`src/rtl/ps2_host_tx_if.sv`:
```
// Command/status and PS/2 pin bundle for the PS/2 host transmitter.
// slave is the transmitter side, master the requester/pin side.
interface ps2_host_tx_if;
    logic [7:0] tx_data;
    logic       tx_valid;
    logic       tx_ready;
    logic       tx_done;
    logic       tx_error;
    logic [1:0] err_code;
    logic       busy;
    logic       ps2_clk_in;
    logic       ps2_dat_in;
    logic       ps2_clk_oe;
    logic       ps2_dat_oe;

    modport slave (
        input  tx_data, tx_valid, ps2_clk_in, ps2_dat_in,
        output tx_ready, tx_done, tx_error, err_code, busy,
        output ps2_clk_oe, ps2_dat_oe
    );

    modport master (
        output tx_data, tx_valid, ps2_clk_in, ps2_dat_in,
        input  tx_ready, tx_done, tx_error, err_code, busy,
        input  ps2_clk_oe, ps2_dat_oe
    );
endinterface

```
`src/rtl/ps2_host_tx.sv`:
```
// PS/2 host-to-device command transmitter with open-drain pull-low enables.
// Optional PS2_HOST_TX_RETRY_EN: one internal retry before reporting an error.
module ps2_host_tx #(
    parameter int INHIBIT_CYCLES = 5000,
    parameter int START_TIMEOUT  = 750000,
    parameter int PACKET_TIMEOUT = 100000
) (
    input  logic         clk,
    input  logic         reset,
    ps2_host_tx_if.slave bus
);
    localparam int IW  = $clog2(INHIBIT_CYCLES);
    localparam int SW  = $clog2(START_TIMEOUT);
    localparam int PW  = $clog2(PACKET_TIMEOUT);
    localparam int CW0 = (IW > SW) ? IW : SW;
    localparam int CW  = (CW0 > PW) ? CW0 : PW;

    localparam logic [CW-1:0] INH_PRE  = CW'(INHIBIT_CYCLES - 2);
    localparam logic [CW-1:0] INH_LAST = CW'(INHIBIT_CYCLES - 1);
    localparam logic [CW-1:0] ST_TC    = CW'(START_TIMEOUT - 1);
    localparam logic [CW-1:0] PK_TC    = CW'(PACKET_TIMEOUT - 1);
    localparam logic [CW-1:0] CNT_MAX  = {CW{1'b1}};

    typedef enum logic [2:0] {
        IDLE, INHIBIT, REQ, SHIFT, ACK, WAIT_IDLE, DONE, ERR
    } state_e;

    state_e        state_q;
    logic [CW-1:0] cnt_q;
    logic [CW-1:0] cnt_d;
    logic [3:0]    bit_q;
    logic [7:0]    data_q;
    logic          par_q;
    logic          clk_oe_q;
    logic          dat_oe_q;
    logic          ready_q;
    logic          busy_q;
    logic          done_q;
    logic          error_q;
    logic [1:0]    code_q;
    logic [2:0]    clk_sync_q;
    logic [1:0]    dat_sync_q;
    logic [1:0]    fail_code;
    logic [9:0]    frame;
    logic          clk_s;
    logic          dat_s;
    logic          clk_fall;
`ifdef PS2_HOST_TX_RETRY_EN
    logic          retry_q;
`endif

    always_ff @(posedge clk) begin
        if (reset) begin
            clk_sync_q <= 3'b111;
            dat_sync_q <= 2'b11;
        end else begin
            clk_sync_q <= {clk_sync_q[1:0], bus.ps2_clk_in};
            dat_sync_q <= {dat_sync_q[0], bus.ps2_dat_in};
        end
    end

    assign clk_s    = clk_sync_q[1];
    assign dat_s    = dat_sync_q[1];
    assign clk_fall = clk_sync_q[2] & ~clk_sync_q[1];
    assign frame    = {1'b1, par_q, data_q};
    assign cnt_d    = (cnt_q == CNT_MAX) ? cnt_q : cnt_q + 1'b1;

    // Timeouts are checked ahead of edge handling so they win a tie.
    always_comb begin
        fail_code = 2'b00;
        if (state_q == REQ && cnt_q == ST_TC)
            fail_code = 2'b01;
        else if ((state_q == SHIFT || state_q == ACK ||
                  state_q == WAIT_IDLE) && cnt_q == PK_TC)
            fail_code = 2'b10;
        else if (state_q == ACK && clk_fall && dat_s)
            fail_code = 2'b11;
    end

    always_ff @(posedge clk) begin
        if (reset) begin
            state_q  <= IDLE;
            cnt_q    <= '0;
            bit_q    <= '0;
            data_q   <= '0;
            par_q    <= 1'b0;
            clk_oe_q <= 1'b0;
            dat_oe_q <= 1'b0;
            ready_q  <= 1'b1;
            busy_q   <= 1'b0;
            done_q   <= 1'b0;
            error_q  <= 1'b0;
            code_q   <= 2'b00;
`ifdef PS2_HOST_TX_RETRY_EN
            retry_q  <= 1'b0;
`endif
        end else begin
            done_q  <= 1'b0;
            error_q <= 1'b0;
            if (fail_code != 2'b00) begin
`ifdef PS2_HOST_TX_RETRY_EN
                if (!retry_q) begin
                    retry_q  <= 1'b1;
                    state_q  <= INHIBIT;
                    cnt_q    <= '0;
                    clk_oe_q <= 1'b1;
                    dat_oe_q <= 1'b0;
                end else
`endif
                begin
                    state_q  <= ERR;
                    error_q  <= 1'b1;
                    code_q   <= fail_code;
                    clk_oe_q <= 1'b0;
                    dat_oe_q <= 1'b0;
                end
            end else begin
                unique case (state_q)
                    IDLE: begin
                        if (bus.tx_valid) begin
                            data_q   <= bus.tx_data;
                            par_q    <= ~^bus.tx_data;
                            code_q   <= 2'b00;
                            ready_q  <= 1'b0;
                            busy_q   <= 1'b1;
                            cnt_q    <= '0;
                            clk_oe_q <= 1'b1;
                            state_q  <= INHIBIT;
`ifdef PS2_HOST_TX_RETRY_EN
                            retry_q  <= 1'b0;
`endif
                        end
                    end
                    INHIBIT: begin
                        cnt_q <= cnt_d;
                        if (cnt_q == INH_PRE)
                            dat_oe_q <= 1'b1;
                        if (cnt_q == INH_LAST) begin
                            clk_oe_q <= 1'b0;
                            dat_oe_q <= 1'b1;
                            cnt_q    <= '0;
                            state_q  <= REQ;
                        end
                    end
                    REQ: begin
                        cnt_q <= cnt_d;
                        if (clk_fall) begin
                            dat_oe_q <= ~data_q[0];
                            bit_q    <= 4'd1;
                            cnt_q    <= '0;
                            state_q  <= SHIFT;
                        end
                    end
                    SHIFT: begin
                        cnt_q <= cnt_d;
                        if (clk_fall) begin
                            dat_oe_q <= ~frame[bit_q];
                            bit_q    <= bit_q + 4'd1;
                            if (bit_q == 4'd9)
                                state_q <= ACK;
                        end
                    end
                    ACK: begin
                        cnt_q <= cnt_d;
                        if (clk_fall)
                            state_q <= WAIT_IDLE;
                    end
                    WAIT_IDLE: begin
                        cnt_q <= cnt_d;
                        if (clk_s && dat_s) begin
                            done_q  <= 1'b1;
                            state_q <= DONE;
                        end
                    end
                    DONE, ERR: begin
                        ready_q <= 1'b1;
                        busy_q  <= 1'b0;
                        state_q <= IDLE;
                    end
                    default: state_q <= IDLE;
                endcase
            end
        end
    end

    assign bus.tx_ready   = ready_q;
    assign bus.tx_done    = done_q;
    assign bus.tx_error   = error_q;
    assign bus.err_code   = code_q;
    assign bus.busy       = busy_q;
    assign bus.ps2_clk_oe = clk_oe_q;
    assign bus.ps2_dat_oe = dat_oe_q;
endmodule

```
`src/flat_wrapper.sv`:
```
// flat-port wrapper written by rule: the top's interface ports become plain ports
module ps2_host_tx_flat 
#(
    parameter int INHIBIT_CYCLES = 5000,
    parameter int START_TIMEOUT  = 750000,
    parameter int PACKET_TIMEOUT = 100000
)
  (clk, reset, bus_tx_data, bus_tx_valid, bus_ps2_clk_in, bus_ps2_dat_in, bus_tx_ready, bus_tx_done, bus_tx_error, bus_err_code, bus_busy, bus_ps2_clk_oe, bus_ps2_dat_oe);
  ps2_host_tx_if bus_i ();
  input  logic clk;
  input  logic reset;
  input wire logic [$bits(bus_i.tx_data)-1:0] bus_tx_data;
  input wire logic [$bits(bus_i.tx_valid)-1:0] bus_tx_valid;
  input wire logic [$bits(bus_i.ps2_clk_in)-1:0] bus_ps2_clk_in;
  input wire logic [$bits(bus_i.ps2_dat_in)-1:0] bus_ps2_dat_in;
  output wire logic [$bits(bus_i.tx_ready)-1:0] bus_tx_ready;
  output wire logic [$bits(bus_i.tx_done)-1:0] bus_tx_done;
  output wire logic [$bits(bus_i.tx_error)-1:0] bus_tx_error;
  output wire logic [$bits(bus_i.err_code)-1:0] bus_err_code;
  output wire logic [$bits(bus_i.busy)-1:0] bus_busy;
  output wire logic [$bits(bus_i.ps2_clk_oe)-1:0] bus_ps2_clk_oe;
  output wire logic [$bits(bus_i.ps2_dat_oe)-1:0] bus_ps2_dat_oe;
  assign bus_i.tx_data = bus_tx_data;
  assign bus_i.tx_valid = bus_tx_valid;
  assign bus_i.ps2_clk_in = bus_ps2_clk_in;
  assign bus_i.ps2_dat_in = bus_ps2_dat_in;
  assign bus_tx_ready = bus_i.tx_ready;
  assign bus_tx_done = bus_i.tx_done;
  assign bus_tx_error = bus_i.tx_error;
  assign bus_err_code = bus_i.err_code;
  assign bus_busy = bus_i.busy;
  assign bus_ps2_clk_oe = bus_i.ps2_clk_oe;
  assign bus_ps2_dat_oe = bus_i.ps2_dat_oe;
  ps2_host_tx #(.INHIBIT_CYCLES(INHIBIT_CYCLES), .START_TIMEOUT(START_TIMEOUT), .PACKET_TIMEOUT(PACKET_TIMEOUT)) u_core (.clk(clk), .reset(reset), .bus(bus_i));
endmodule
```
`config.mk`:
```
export PLATFORM = ihp-sg13g2
export DESIGN_NAME = ps2_host_tx_flat
export DESIGN_NICKNAME = d
export VERILOG_FILES = /design/src/rtl/ps2_host_tx_if.sv /design/src/rtl/ps2_host_tx.sv /design/src/flat_wrapper.sv
export SDC_FILE = /design/constraint.sdc
export NUM_CORES = 1
export LEC_CHECK = 0
export ABC_AREA = 1
export BUFFER_PORTS_ARGS = -buffer_cell sg13g2_buf_2
export CAP_MARGIN = 20
export CORE_UTILIZATION = 30
export CTS_CLUSTER_DIAMETER = 50
export DETAILED_ROUTE_END_ITERATION = 12
export PLACE_DENSITY = 0.43
export SYNTH_ARGS = -nofsm -noshare
export SYNTH_HDL_FRONTEND = slang
export SYNTH_SLANG_ARGS = --single-unit
```
`constraint.sdc`:
```
create_clock -name clk -period 2.4 [get_ports clk]
set_input_delay 0 -clock clk [delete_from_list [all_inputs] [get_ports clk]]
set_output_delay 0 -clock clk [all_outputs]
set_load 0.01 [all_outputs]
```
`ihp-sg13g2_excerpts/config.mk`:
```
# From ihp-sg13g2/config.mk (excerpt)
# A value set with ?= is a default, which the design's own settings replace.
export DONT_USE_CELLS += \
sg13g2_lgcp_1 \
sg13g2_sighold \
sg13g2_slgcp_1 \
sg13g2_dfrbp_2
export IO_PLACER_V ?= Metal2
export IO_PLACER_H ?= Metal3
export CORE_MARGIN ?= 17.5
export PLACE_DENSITY ?= 0.65
export MIN_ROUTING_LAYER    ?= Metal2
export MAX_ROUTING_LAYER    ?= Metal5
```
`ihp-sg13g2_excerpts/tech.lef`:
```
# From ihp-sg13g2/lef/sg13g2_tech.lef (excerpt)
LAYER Metal2
  TYPE ROUTING ;
  DIRECTION VERTICAL ;
  PITCH 0.48 ;
  WIDTH 0.20 ;
END Metal2
LAYER Metal3
  TYPE ROUTING ;
  DIRECTION HORIZONTAL ;
  PITCH 0.42 ;
  WIDTH 0.20 ;
END Metal3
LAYER Metal4
  TYPE ROUTING ;
  DIRECTION VERTICAL ;
  PITCH 0.48 ;
  WIDTH 0.20 ;
END Metal4
LAYER Metal5
  TYPE ROUTING ;
  DIRECTION HORIZONTAL ;
  PITCH 0.42 ;
  WIDTH 0.20 ;
END Metal5
# From ihp-sg13g2/lef/sg13g2_stdcell.lef (excerpt)
SITE CoreSite
  CLASS CORE ;
  SIZE 0.48 BY 3.78 ;
END CoreSite
```
`ihp-sg13g2_excerpts/setRC.tcl`:
```
# From ihp-sg13g2/setRC.tcl (excerpt)
# kohm/um and pF/um, for estimates until the routed wires are extracted.
set_layer_rc -layer Metal2 -resistance 2.53519E-03 -capacitance 1.69121E-04
set_layer_rc -layer Metal3 -resistance 1.54329E-03 -capacitance 1.82832E-04
set_layer_rc -layer Metal4 -resistance 6.31424E-04 -capacitance 1.66454E-04
set_layer_rc -layer Metal5 -resistance 6.84051E-04 -capacitance 8.57431E-05
set_wire_rc -signal -resistance 2.07259E-03 -capacitance 1.73072E-04
set_wire_rc -clock -resistance 2.48603E-03 -capacitance 1.44812E-04
```
`ihp-sg13g2_excerpts/cells.lib`:
```
/* An excerpt, not the whole library; the values are those that the flow read. It holds, for a
   selection of cell families, the type with the most total area after synthesis of run 1. Some
   cells of the worst setup path after layout of run 1 are included. Some of that path's arcs have
   their delay table, with only the index points near the path's slews and loads. The other tables
   are samples, cut to their first index points. Everything else is left out. */
/* ihp-sg13g2/lib/sg13g2_stdcell_typ_1p20V_25C.lib */
library (sg13g2_stdcell_typ_1p20V_25C) {
  delay_model : table_lookup;
  capacitive_load_unit (1,pf);
  leakage_power_unit : "1pW";
  time_unit : "1ns";
  voltage_unit : "1V";
  nom_temperature : 25;
  nom_voltage : 1.2;
  operating_conditions (sg13g2_stdcell_typ_1p20V_25C) {
    process : 1;
    temperature : 25;
    voltage : 1.2;
  }
  power_lut_template (POWER_7x7ds1) {
    variable_1 : input_transition_time;
    variable_2 : total_output_net_capacitance;
  }
  lu_table_template (TIMING_DELAY_7x7ds1) {
    variable_1 : input_net_transition;
    variable_2 : total_output_net_capacitance;
  }
  power_lut_template (passive_POWER_7x1ds1) {
    variable_1 : input_transition_time;
  }
  cell (sg13g2_a21oi_1) {
    area : 9.072;
    cell_leakage_power : 114.477;
    pin (Y) {
      direction : "output";
      function : "!((A1*A2)+B1)";
      timing () {
        related_pin : "A1";
        timing_sense : negative_unate;
        timing_type : combinational;
        cell_rise (TIMING_DELAY_7x7ds1) {
          index_1 ("0.0186, 0.0966");
          index_2 ("0.001, 0.0234");
          values ( \
            "0.0469102, 0.178703", \
            "0.0726478, 0.211162" \
          );
        }
      }
    }
    pin (A1) {
      direction : "input";
      capacitance : 0.00301392;
    }
    pin (A2) {
      direction : "input";
      capacitance : 0.00304949;
    }
    pin (B1) {
      direction : "input";
      capacitance : 0.00287829;
    }
  }
  cell (sg13g2_buf_2) {
    area : 9.072;
    pin (X) {
      direction : "output";
      function : "A";
      timing () {
        related_pin : "A";
        timing_sense : positive_unate;
        timing_type : combinational;
        cell_fall (TIMING_DELAY_7x7ds1) {
          index_1 ("0.0186, 0.0966");
          index_2 ("0.001, 0.0468");
          values ( \
            "0.0610477, 0.122568", \
            "0.0973287, 0.160149" \
          );
        }
      }
    }
    pin (A) {
      direction : "input";
      capacitance : 0.00261926;
    }
  }
  cell (sg13g2_dfrbpq_1) {
    area : 48.9888;
    cell_leakage_power : 510.516;
    pin (Q) {
      direction : "output";
      function : "IQ";
      timing () {
        related_pin : "CLK";
        timing_sense : non_unate;
        timing_type : rising_edge;
        cell_rise (TIMING_DELAY_7x7ds1) {
          index_1 ("0.0186, 0.0966");
          index_2 ("0.001, 0.0234, 0.039, 0.0648");
          values ( \
            "0.156312, 0.221556, 0.264872, 0.336742", \
            "0.193883, 0.259702, 0.303134, 0.374646" \
          );
        }
      }
    }
    pin (CLK) {
      direction : "input";
      capacitance : 0.00276968;
      internal_power () {
        rise_power (passive_POWER_7x1ds1) {
          index_1 ("0.0186, 0.0966, 0.174");
          values ( \
            "0.0110468, 0.0106605, 0.0106869" \
          );
        }
      }
    }
    pin (D) {
      direction : "input";
      capacitance : 0.00141962;
    }
    pin (RESET_B) {
      direction : "input";
      capacitance : 0.00508666;
    }
    ff (IQ,IQN) {
      clear : "RESET_B'";
      clocked_on : "CLK";
      next_state : "D";
    }
  }
  cell (sg13g2_nand2_1) {
    area : 7.2576;
    cell_leakage_power : 81.2456;
    pin (Y) {
      direction : "output";
      function : "!(A*B)";
      timing () {
        related_pin : "A";
        timing_sense : negative_unate;
        timing_type : combinational;
        cell_fall (TIMING_DELAY_7x7ds1) {
          index_1 ("0.0186, 0.0966");
          index_2 ("0.001, 0.0234, 0.039");
          values ( \
            "0.0301493, 0.124142, 0.187883", \
            "0.0529312, 0.165599, 0.230177" \
          );
        }
      }
      internal_power () {
        related_pin : "B";
        rise_power (POWER_7x7ds1) {
          index_1 ("0.0186, 0.0966");
          index_2 ("0.001, 0.0234");
          values ( \
            "0.00191815, 0.00206323", \
            "0.00176814, 0.00192937" \
          );
        }
      }
    }
    pin (A) {
      direction : "input";
      capacitance : 0.00288593;
    }
    pin (B) {
      direction : "input";
      capacitance : 0.00297812;
    }
  }
  cell (sg13g2_nand3_1) {
    area : 9.072;
    pin (Y) {
      direction : "output";
      function : "!(A*B*C)";
      timing () {
        related_pin : "B";
        timing_sense : negative_unate;
        timing_type : combinational;
        cell_fall (TIMING_DELAY_7x7ds1) {
          index_1 ("0.0186, 0.0966, 0.174, 0.3294");
          index_2 ("0.001, 0.0234");
          values ( \
            "0.0533148, 0.188643", \
            "0.0793009, 0.223065", \
            "0.0964369, 0.254611", \
            "0.119542, 0.308527" \
          );
        }
      }
    }
    pin (A) {
      direction : "input";
      capacitance : 0.00287977;
    }
    pin (B) {
      direction : "input";
      capacitance : 0.00300949;
    }
    pin (C) {
      direction : "input";
      capacitance : 0.00297917;
    }
  }
  cell (sg13g2_nor3_2) {
    area : 16.3296;
    pin (Y) {
      direction : "output";
      function : "!(A+B+C)";
      timing () {
        related_pin : "C";
        timing_sense : negative_unate;
        timing_type : combinational;
        cell_rise (TIMING_DELAY_7x7ds1) {
          index_1 ("0.0186, 0.0966, 0.174, 0.3294");
          index_2 ("0.001, 0.0468");
          values ( \
            "0.0462979, 0.253526", \
            "0.0695274, 0.282839", \
            "0.0837911, 0.313448", \
            "0.103388, 0.372808" \
          );
        }
      }
    }
    pin (A) {
      direction : "input";
      capacitance : 0.00575969;
    }
    pin (B) {
      direction : "input";
      capacitance : 0.0057518;
    }
    pin (C) {
      direction : "input";
      capacitance : 0.00557185;
    }
  }
}
```
Yosys cells after proc, flatten, opt, wreduce, memory -nomap -nowiden --
Cells that the tools add are included.
Storage, ports and cells: input port bits 13, bits in read-only memories 0, word-level logic and storage cells 115, register bits 49, memory bits (writable) 0, memories kept 0, latch bits 0, output and inout port bits 8
Cells by class: $lt $le $gt $ge 1, multiplexer cells 38, divide/modulo/power cells 0, add/sub/neg operators 2, bitwise logic cells 6, $mul 0, reductions and logical operators 29, shift-type cells 0, eq/ne operators 25
Operators with widths (count):
- 20-bit two-way mux | 4
- 20-bit case mux with 4 select lines | 1
- 20-bit by 13-bit == test with 1-bit output (second input constant) | 2
- 20-bit == test (second input constant) | 2
- 3-bit two-way mux | 8
- 3-bit case mux with 7 select lines | 1
- 20-bit by 1-bit adder with 20-bit output (second input constant) | 1
- 20-bit by 17-bit == test with 1-bit output (second input constant) | 1
- 3-bit == test (second input constant) | 4
- 2-bit two-way mux | 6
- 3-bit by 2-bit inequality test with 1-bit output (second input constant) | 4
- 3-bit AND reduction | 4
- 2-bit nonzero test | 6
- 1-bit two-way mux | 10
- 4-bit two-way mux | 2
- 4-bit case mux with 2 select lines | 1
- 4-bit AND reduction | 2
- 8-bit XNOR reduction | 1
- 7-bit AND reduction | 1
- 3-bit by 2-bit == test with 1-bit output (second input constant) | 2
- 2-bit by 1-bit inequality test with 1-bit output (second input constant) | 3
- 3-bit by 1-bit inequality test with 1-bit output (second input constant) | 2
- 3-bit inequality test (second input constant) | 2
- 1-bit case mux with 2 select lines | 3
- 17 further kinds | 28

Longest topological paths before layout --
Gate-level depths: netlist of run 1.
depth in word-level cells 10, depth in mapped cells 14, depth with buffers taken out 13

Worst setup path before layout of run 1 --
No wires, ideal clock.
path kind register to register, start point register u_core.cnt_q[1], end point register u_core.cnt_q[3], stages on the path, launching flop included 13, arrival 1.686 ns, path slack 0.589 ns, clock period less this slack 1.811 ns, setup time 0.125 ns, buffers on the path 2, required time 2.275 ns, path through dfrbpq_1 > nand3_1 > nor3_2 > nand4_1 > nor3_2 > nand4_1 > nor3_2 > nand4_1 > buf_4 > buf_16 > nand2_2 > nand2_1 > a21oi_2
On the way: word-level cells in the longest chain between the ends 7, elaborated cells on any way between the ends 16, those cells by class add/sub: 1; eq/ne: 4; mux: 6; bitwise: 1; reduce/logical: 4
Ends and longest elaborated chain:
- from (decl) | RTL line ps2_host_tx.sv:29 | logic [CW-1:0] cnt_q;
- from (signal assigned) | RTL line ps2_host_tx.sv:135 | cnt_q <= cnt_d;
- from (signal assigned) | RTL line ps2_host_tx.sv:146 | cnt_q <= cnt_d;
- from (signal assigned) | RTL line ps2_host_tx.sv:155 | cnt_q <= cnt_d;
- branches (longest 7 deep; another with 20-bit by 1-bit adder with 20-bit output)
Several ways; the timed one is not identified. A chain may end at the register's enable or synchronous reset.

Final worst setup path of run 1 --
start point register u_core.cnt_q[1], end point register u_core.cnt_q[12]
The elaborated chain is that of the path after synthesis.

Use of the excerpt's cells after synthesis of run 1 --
Cells by type:
- dfrbpq_1 | count 49, total area 2400.5 um^2
- nand2_1 | count 65, total area 471.7 um^2
- a21oi_1 | count 37, total area 335.7 um^2
- nand3_1 | count 9, total area 81.6 um^2
- nor3_2 | count 3, total area 49.0 um^2
- buf_2 | count 1, total area 9.1 um^2
- types not in the excerpt (22) | count 204, total area 1939.6 um^2
- total | count 368, total area 5287.1 um^2

Slew, load and delay along the final worst setup path of run 1 --
With extracted wires. A load is pins plus wire; the timer also models wire resistance, so a delay can differ from the table's value at that load.
Launch: path kind register to register, launch clock arrival 0.2284 ns
Arc by arc:
- dfrbpq_1 | pins CLK -> Q, edge in and out rise -> rise, wire delay to the input 0.0000 ns, input transition 0.0480 ns, fanout 5, output load 0.0245 pF, arc delay 0.2388 ns
- nand3_1 | pins B -> Y, edge in and out rise -> fall, wire delay to the input 0.0003 ns, input transition 0.1054 ns, fanout 3, output load 0.0202 pF, arc delay 0.2057 ns
- nor3_2 | pins C -> Y, edge in and out fall -> rise, wire delay to the input 0.0003 ns, input transition 0.1909 ns, fanout 4, output load 0.0191 pF, arc delay 0.1780 ns
- nand4_1 | pins A -> Y, edge in and out rise -> fall, wire delay to the input 0.0002 ns, input transition 0.1677 ns, fanout 2, output load 0.0108 pF, arc delay 0.1879 ns
- nor3_2 | pins C -> Y, edge in and out fall -> rise, wire delay to the input 0.0001 ns, input transition 0.1650 ns, fanout 2, output load 0.0117 pF, arc delay 0.1355 ns
- nand4_1 | pins A -> Y, edge in and out rise -> fall, wire delay to the input 0.0001 ns, input transition 0.1239 ns, fanout 1, output load 0.0040 pF, arc delay 0.1152 ns
- buf_2 | pins A -> X, edge in and out fall -> fall, wire delay to the input 0.0000 ns, input transition 0.0947 ns, fanout 4, output load 0.0168 pF, arc delay 0.1179 ns
- nor3_2 | pins C -> Y, edge in and out fall -> rise, wire delay to the input 0.0002 ns, input transition 0.0393 ns, fanout 3, output load 0.0139 pF, arc delay 0.1112 ns
- nand4_1 | pins A -> Y, edge in and out rise -> fall, wire delay to the input 0.0001 ns, input transition 0.1200 ns, fanout 3, output load 0.0106 pF, arc delay 0.1708 ns
- buf_1 | pins A -> X, edge in and out fall -> fall, wire delay to the input 0.0001 ns, input transition 0.1563 ns, fanout 8, output load 0.0546 pF, arc delay 0.2276 ns
- nand2_1 | pins A -> Y, edge in and out fall -> rise, wire delay to the input 0.0009 ns, input transition 0.1735 ns, fanout 1, output load 0.0036 pF, arc delay 0.0669 ns
- nand2_1 | pins A -> Y, edge in and out rise -> fall, wire delay to the input 0.0000 ns, input transition 0.0529 ns, fanout 1, output load 0.0044 pF, arc delay 0.0557 ns
- a21oi_1 | pins A1 -> Y, edge in and out fall -> rise, wire delay to the input 0.0000 ns, input transition 0.0630 ns, fanout 1, output load 0.0024 pF, arc delay 0.0699 ns
At the end point: arrival 2.1122 ns, required time 2.5090 ns, path slack 0.3968 ns

==> impl_summary.md, run 1 <==
GRT
The number of antenna violations at the first check in global routing is 0. Global routing consumed, over all layers together, 4.98% of the routing resources. Entering global routing, the biggest net connects 9 pins. The overflow left after global routing is 0. The via count of the first global-routing pass was 2721. The wire length of the first global-routing pass is 16300 microns.

Setup path
The worst setup path is launched from a flop. The cell count of the worst reg-to-reg path is 12. The highest net fanout along the worst path is 8.

Setup slack on the worst reg-to-reg path comes out at 400 ps. For the worst setup path, the data required time is 2510 ps. The reg-to-reg endpoint is u_core.cnt_q[12]. The worst setup path is captured at a flop.

The signal arrival time at the worst endpoint is 2110 ps. The origin of the critical flop-to-flop path is u_core.cnt_q[1]. The critical path start-end classification is flop to flop.

Synthesis
The most used flip-flop cell after synthesis is dfrbpq_1. A synthesized cell averages 14.4 sq um. For this run, the register share of the synthesized area comes to 45.4%. The synthesized cell area is 5290 sq um. The number of flip-flops and latches in the synthesized netlist is 49. For this run, the number of Yosys warnings is 1. The post-synthesis cell type count is 28.

Yosys attributes the largest share of cell area to dfrbpq_1, nand2_1, a21oi_1, xnor2_1, o21ai_1. The top cell type's share of synthesized area is 45.4%. Yosys instantiated no cell more often than nand2_1. Counting every instance in the synthesized netlist gives 368.

Of all cell types, the one taking the most synthesized area is dfrbpq_1. The commonest cells after synthesis are nand2_1, dfrbpq_1, inv_1.

Job
Across the run, the number of max-cap violations was 0.

Final layout
The area growth from synthesis to layout is 16.5%. The final instance area is 6160 sq um. In the final layout, the share of cells above drive strength 1 is 12.5%. The number of nets in the layout is 480. The layout has 1141 filler cells. The antenna diode count is 0.

Clock tree
Once the clock tree was built, the resizer swapped 0 gates to a different size. The number of buffers on the longest clock path is 2. At the later pin of the worst-skew pair, clock insertion delay measures 230 ps. The root buffer cell chosen for the clock tree is buf_4. The number of CTS-inserted buffers is 9. The maximum level of the CTS H-tree is 3. The number of clock sinks is 49.

TritonCTS built the clock tree. After clock tree synthesis, the clock-pin slew on the worst setup and hold paths is 50 ps.

STA
For the final routed database, the setup TNS stands at 0 ps. Setup violations remaining at the end of the flow were counted as 0. For this run, the top clock speed supported by timing is 499 MHz.

The headroom to the max-slew limit is 90.2%. For the pin with the worst max-slew slack, the measured transition is 246 ps. The minimum clock period after layout is 2000 ps. The final hold violation count is 0. The number of max-fanout violations in the final report is 0. The number of max-slew violations in the final report is 0. Setup repair after global routing left no endpoint under its margin. Between clock sinks in the finished design, the worst skew comes to 6.54 ps. The period utilization is 83.5%.

Status
The flow ran to the end, and the final reports show no timing, DRC or antenna violations.

Place
At the end of routability-driven placement, the weighted congestion stood at 0.455. Input and output buffers added on the ports amount to 20. The placement-stage cell area is 5790 sq um.

The detailed-placement wirelength estimate is 7470 microns.

Floorplanning
The floorplan step defined a core boundary enclosing 17000 sq um. The die covers 28100 sq um. 21 I/O pins were placed. Measured along the x axis, the die boundary spans 168 microns. For this configuration, the core starts out at a cell density of 31.1%.

The number of core rows is 34. The die outline height is 168 microns. The number of well taps is 0.

Detailed routing
The routed length per placed instance is 20.3 microns. The detailed router's first-iteration violation count is 124. The count of nets left with antenna violations once routing finished came out at 0. The first detailed-routing pass took 4 iterations. In the routed layout, each cell is associated on average with a via count of 5.28. After detailed routing, the number of remaining DRC violations is 0. The final layout contains routed wiring with a total length of 9580 microns. Detailed routing inserted a total of 2493 vias.

Hold path
The worst hold path passes through 6 cells. The worst hold path begins at bus_tx_valid. In this run the worst hold path is classified as input pin to flop. The end point of the worst hold path is u_core.bus.ps2_clk_oe.

Pwr
The worst-case vdd ir drop is 5.91 mV. Power spread over the standard cell area amounts to 369 nW/um^2. Summed over all cells, the static leakage comes to 694 nW.
-- worst max-delay path by stage --
stage / start / end / slack, ps / depth (start not counted)
2_1_floorplan: u_core.cnt_q[1] / u_core.cnt_q[3] / 590 / 12
3_3_place_gp: u_core.cnt_q[1] / u_core.cnt_q[12] / 320 / 11
3_5_place_dp: u_core.cnt_q[1] / u_core.cnt_q[12] / 280 / 11
4_1_cts: u_core.cnt_q[2] / u_core.cnt_q[12] / 260 / 11
5_1_grt: u_core.cnt_q[1] / u_core.cnt_q[12] / 130 / 12
6_report: u_core.cnt_q[1] / u_core.cnt_q[12] / 400 / 12
-- cells in the final DEF (no fill, tap or decap) --
cell / Yosys / layout
o21ai_1: 27 / 27
nor2b_1: 5 / 5
dfrbpq_1: 49 / 49
a221oi_1: 1 / 1
a22oi_1: 1 / 1
nand2_2: 16 / 16
xor2_1: 4 / 4
nand2_1: 65 / 65
nor2_1: 29 / 29
nor4_1: 3 / 3
buf_2: 1 / 21
buf_4: 2 / 9
tiehi: 1 / 49
and2_1: 2 / 2
a21oi_2: 10 / 10
dlygate4sd3_1: 0 / 11
nor3_2: 3 / 3
xnor2_1: 18 / 18
a21oi_1: 37 / 37
buf_1: 7 / 20
nand2b_1: 9 / 9
a21o_1: 1 / 1
inv_1: 42 / 49
nor3_1: 12 / 12
and3_1: 3 / 3
nand4_1: 9 / 9
nand3_1: 9 / 9
-- cell families after synthesis --
group | after synthesis | synth area share (%)
AND/OR/NAND/NOR | 165 | 26.7
AO/OA/AOI/OAI | 77 | 14.4
buffers and inverters | 54 | 7.31
flip-flops | 49 | 45.4
XOR/XNOR | 22 | 6.04
other | 1 | 0.137
-- per-layer routing --
layer   vias to the layer above  GRT usage [%]  routed length (microns)
Metal2                     1090           11.6                     4950
Metal5                        -              0                        0
Metal3                       14           8.64                     4570
Metal1                     1389              -                        -
Metal4                        0              0                       55
-- state kept, by name, indices dropped and copies added, names as in the netlist --
signal	count
u_core.bus.busy	1
u_core.dat_sync_q	2
u_core.bus.tx_done	1
u_core.bus.ps2_clk_oe	1
u_core.clk_sync_q	3
u_core.bus.tx_error	1
u_core.bus.tx_ready	1
u_core.bus.ps2_dat_oe	1
u_core.data_q	8
u_core.bus.err_code	2
u_core.par_q	1
u_core.bit_q	4
u_core.cnt_q	20
u_core.state_q	3
-- repair_timing --
item,CTS,global route
endpoints found under the hold margin,13,0
setup endpoints to repair,0,1
setup buffers,0,3
hold buffers,11,0
-- layout make-up --
class	instances	area, sq um	share of cell area (%)
multi-input cells	264	2490	40.5
flip-flops and latches	49	2400	39.0
repair buffers	52	515	8.36
tie cells	49	356	5.77
inverters	42	229	3.71
clock buffers	9	131	2.12
clock inverters	7	38.1	0.618
-- power by group --
part           switching (mW)  internal (mW)
Clock                   0.197          0.147
Sequential             0.0536           1.28
Combinational           0.405          0.193
Total                   0.656           1.62
-- critical path, cell delays in order, from the launching register on --
cell	delay [ps]
dfrbpq_1	240
nand3_1	210
nor3_2	180
nand4_1	190
nor3_2	140
nand4_1	120
buf_2	120
nor3_2	110
nand4_1	170
buf_1	230
nand2_1	70
nand2_1	60
a21oi_1	70
-- stage by stage --
step                      std cells  total power [mW]  hold WS (ps)  worst slack, ps  utilization, %
after floorplan                 416              1.75          96.8              589               -
after global placement          442              1.96           167              318            34.0
after detailed placement        442              1.95           167              279            34.0
after CTS                       469              2.31           160              264            36.1
after global routing            472              2.45           194              134            36.2
final                           472              2.27           166              397            36.2
Power figures use the tool's default switching activity.
==> run 2: changes to the inputs <==
- clock period: 2.4 -> 2.1 ns (I/O delays scaled with it)
==> run 2 against run 1 <==
Net effect: clock skew down 0.53 ps; fmax up 8.3%; sequential power up 14%; core utilization up 0.19 points; final cell count up 0.64%; die area unchanged; design area up 0.53%; count of clock-buffer cells in the layout unchanged; clock power up 14%; via count up 0.72%; worst hold slack worse by 5.4 ps; global-route usage about the same.
==> impl_summary.md, run 2 (synthesized netlist as in run 1, its figures left out) <==
STA
The number of max-slew violations in the final report is 0. The number of max-fanout violations in the final report is 0. Setup slack closes at 251 ps. Across the routed clock network, the largest skew measured is 6.02 ps. The setup total negative slack is 0 ps.

The final hold slack is 161 ps. Setup repair after global routing left no endpoint under its margin. The headroom to the max-slew limit is 89.8%. The final critical path takes up 88.0% of the cycle. Subtracting the final worst setup slack from the clock period gives 1850 ps. The setup violation total in the final timing report is 0. The final hold violation count is 0. The actual slew at the worst max-slew pin is 256 ps.

The peak clock frequency supported by timing is 541 MHz.

Place
Once detailed placement completed, the half-perimeter wirelength came to 7420 microns. The instance count after placement with tap cells included is 448. The final weighted congestion in routability-driven placement is 0.456.

The number of buffers inserted by port buffering is 20. At the placement stage, the worst setup path has a slack of 77.9 ps.

Detailed routing
After detailed routing, the average wire length per cell comes to 20.0 microns. The routed design has 9490 microns of wire. The routed layout has 2511 vias. In the routed layout, each cell is associated on average with a via count of 5.29.

The final antenna-violating net count is 0. The first routing iteration left 101 violations. The number of iterations in the first detailed-routing pass is 4.

The number of design rule violations left after detail routing is 0.

Pwr
The power density over the cells is 424 nW/um^2. The design draws 2.63 mW. The worst-case vdd ir drop is 3.78 mV. The leakage component of the power is 687 nW.

Final layout
The top cell types in the final layout, fill and taps aside, are nand2_1, dfrbpq_1, tiehi. Compared with the post-synthesis result, the final layout area differs by 17.2%. The net count of the finished layout is 483. The largest register by flop count is u_core.cnt_q. The commonest non-fill, non-tap cell in the layout is nand2_1. Cells with a size suffix above 1 make up 13.5% of the layout. The largest registers in the layout are u_core.cnt_q (20), u_core.data_q (8), u_core.bit_q (4). The register with the most flip-flops in the layout has 20 of them. 0 antenna diodes ended up in the layout. After the flow finishes, the layout carries non-filler instances totaling 475.

Floorplanning
The I/O pin count is 21. The die footprint is 28100 sq um. The placeable core area is 17000 sq um. Once the floorplan was initialized, standard cells occupied 31.1% of the core. Across the placement rows, the number of tap cells is 0.

The die boundary width is 168 microns. In this run the core area contains 34 standard-cell rows. The die outline height is 168 microns.

Setup path
The slowest stage of the critical path belongs to the cell dfrbpq_1. The type of element capturing the critical path is a flop. Broken down by cell family, the worst path's largest delay share belongs to simple AND/OR/NAND/NOR gates. The buffers plus inverters on the worst setup path is 4. Walking the worst path, the cells encountered are nand2_1, inv_1, nor3_1, nor2b_1, nand3_1, nand2_1, nor2b_1, inv_2, nor3_1, inv_1, nor2b_1, buf_1, nand2_1, a21oi_1. The type of origin of the critical path is a flop. The highest cell delay on the worst timing path is 250 ps. STA puts the critical path data arrival time at 1960 ps. The critical path start-end classification is flop to flop. The highest net fanout along the worst path is 8. The endpoint required time on the critical path is 2210 ps. For flop-to-flop paths, the worst setup slack is 250 ps.

Clock tree
The number of CTS-inserted buffers is 9. The clock root buffer is buf_4. The CTS tree is built. The maximum level of the CTS H-tree is 3. The clock passes through at most 2 buffers. After clock tree synthesis, the clock-pin slew on the worst setup and hold paths is 50 ps. The clock latency of the later-clocked register in the worst-skew pair is 240 ps. For this design, the sink count on the clock tree is 49.

Hold path
The path class of the lowest-slack min-delay path is input pin to flop.

Job
Across the run, the number of max-cap violations was 0.

GRT
The wire length of the first global-routing pass is 16200 microns. The global-route total usage across every layer is 4.94%. The overflow left after global routing is 0. Entering global routing, the biggest net connects 9 pins. The via count of the first global-routing pass is 2806. The number of antenna violations at the first check in global routing was 0.

Status
The run finished with clean final reports.
run 2: changes by cell type in the layout (fill, tap and decap cells not counted), sizes merged:
| cell | before | now |
|---|---|---|
| buf | 50 | 53 |
run 2: layer usage:
metal	track usage, %	vias up	wire length [microns]
Metal1	-	1396	-
Metal2	11.7	1101	4910
Metal3	8.43	14	4490
Metal4	0	0	89
Metal5	0	-	0
run 2: what timing repair did:
item | CTS | global route
gates resized for setup | 0 | 4
hold buffers | 11 | 0
endpoints found under the setup margin | 0 | 19
setup buffers | 0 | 0
endpoints found under the hold margin | 13 | 0
run 2: final timing paths:
check                                     startpoint               endpoint  cells past startpoint
worst min-delay path                    bus_tx_valid  u_core.bus.ps2_clk_oe                      6
worst min register to register  u_core.dat_sync_q[0]   u_core.dat_sync_q[1]                      1
worst max-delay path               u_core.state_q[2]       u_core.cnt_q[16]                     14
worst max register to register     u_core.state_q[2]       u_core.cnt_q[16]                     14
run 2: metrics by stage:
stage                     area (sq um)  util [%]
after floorplan                   5640         -
after global placement            5840      34.3
after detailed placement          5840      34.3
after CTS                         6190      36.3
after global routing              6190      36.4
final                             6190      36.4
run 2: final cells by class:
cell class	instances	area (sq um)
Sequential cell	49	2400
Timing Repair Buffer	55	543
Clock buffer	9	131
Inverter	42	230
Clock inverter	7	38.1
Multi-Input combinational cell	264	2500
Tie cell	49	356
Fill cell	1159	10800
run 2: worst register-to-register path, delay by kind of cell (launching register included):
family          cells  stage delay, ps
flops               1             250
compound gates      1              70
simple gates        9             890
buf+inv             4             500
run 2: power breakdown:
group | switching (mW) | internal, mW | total [mW]
clock network | 0.223 | 0.168 | 0.392
registers | 0.0620 | 1.46 | 1.52
logic | 0.469 | 0.245 | 0.714
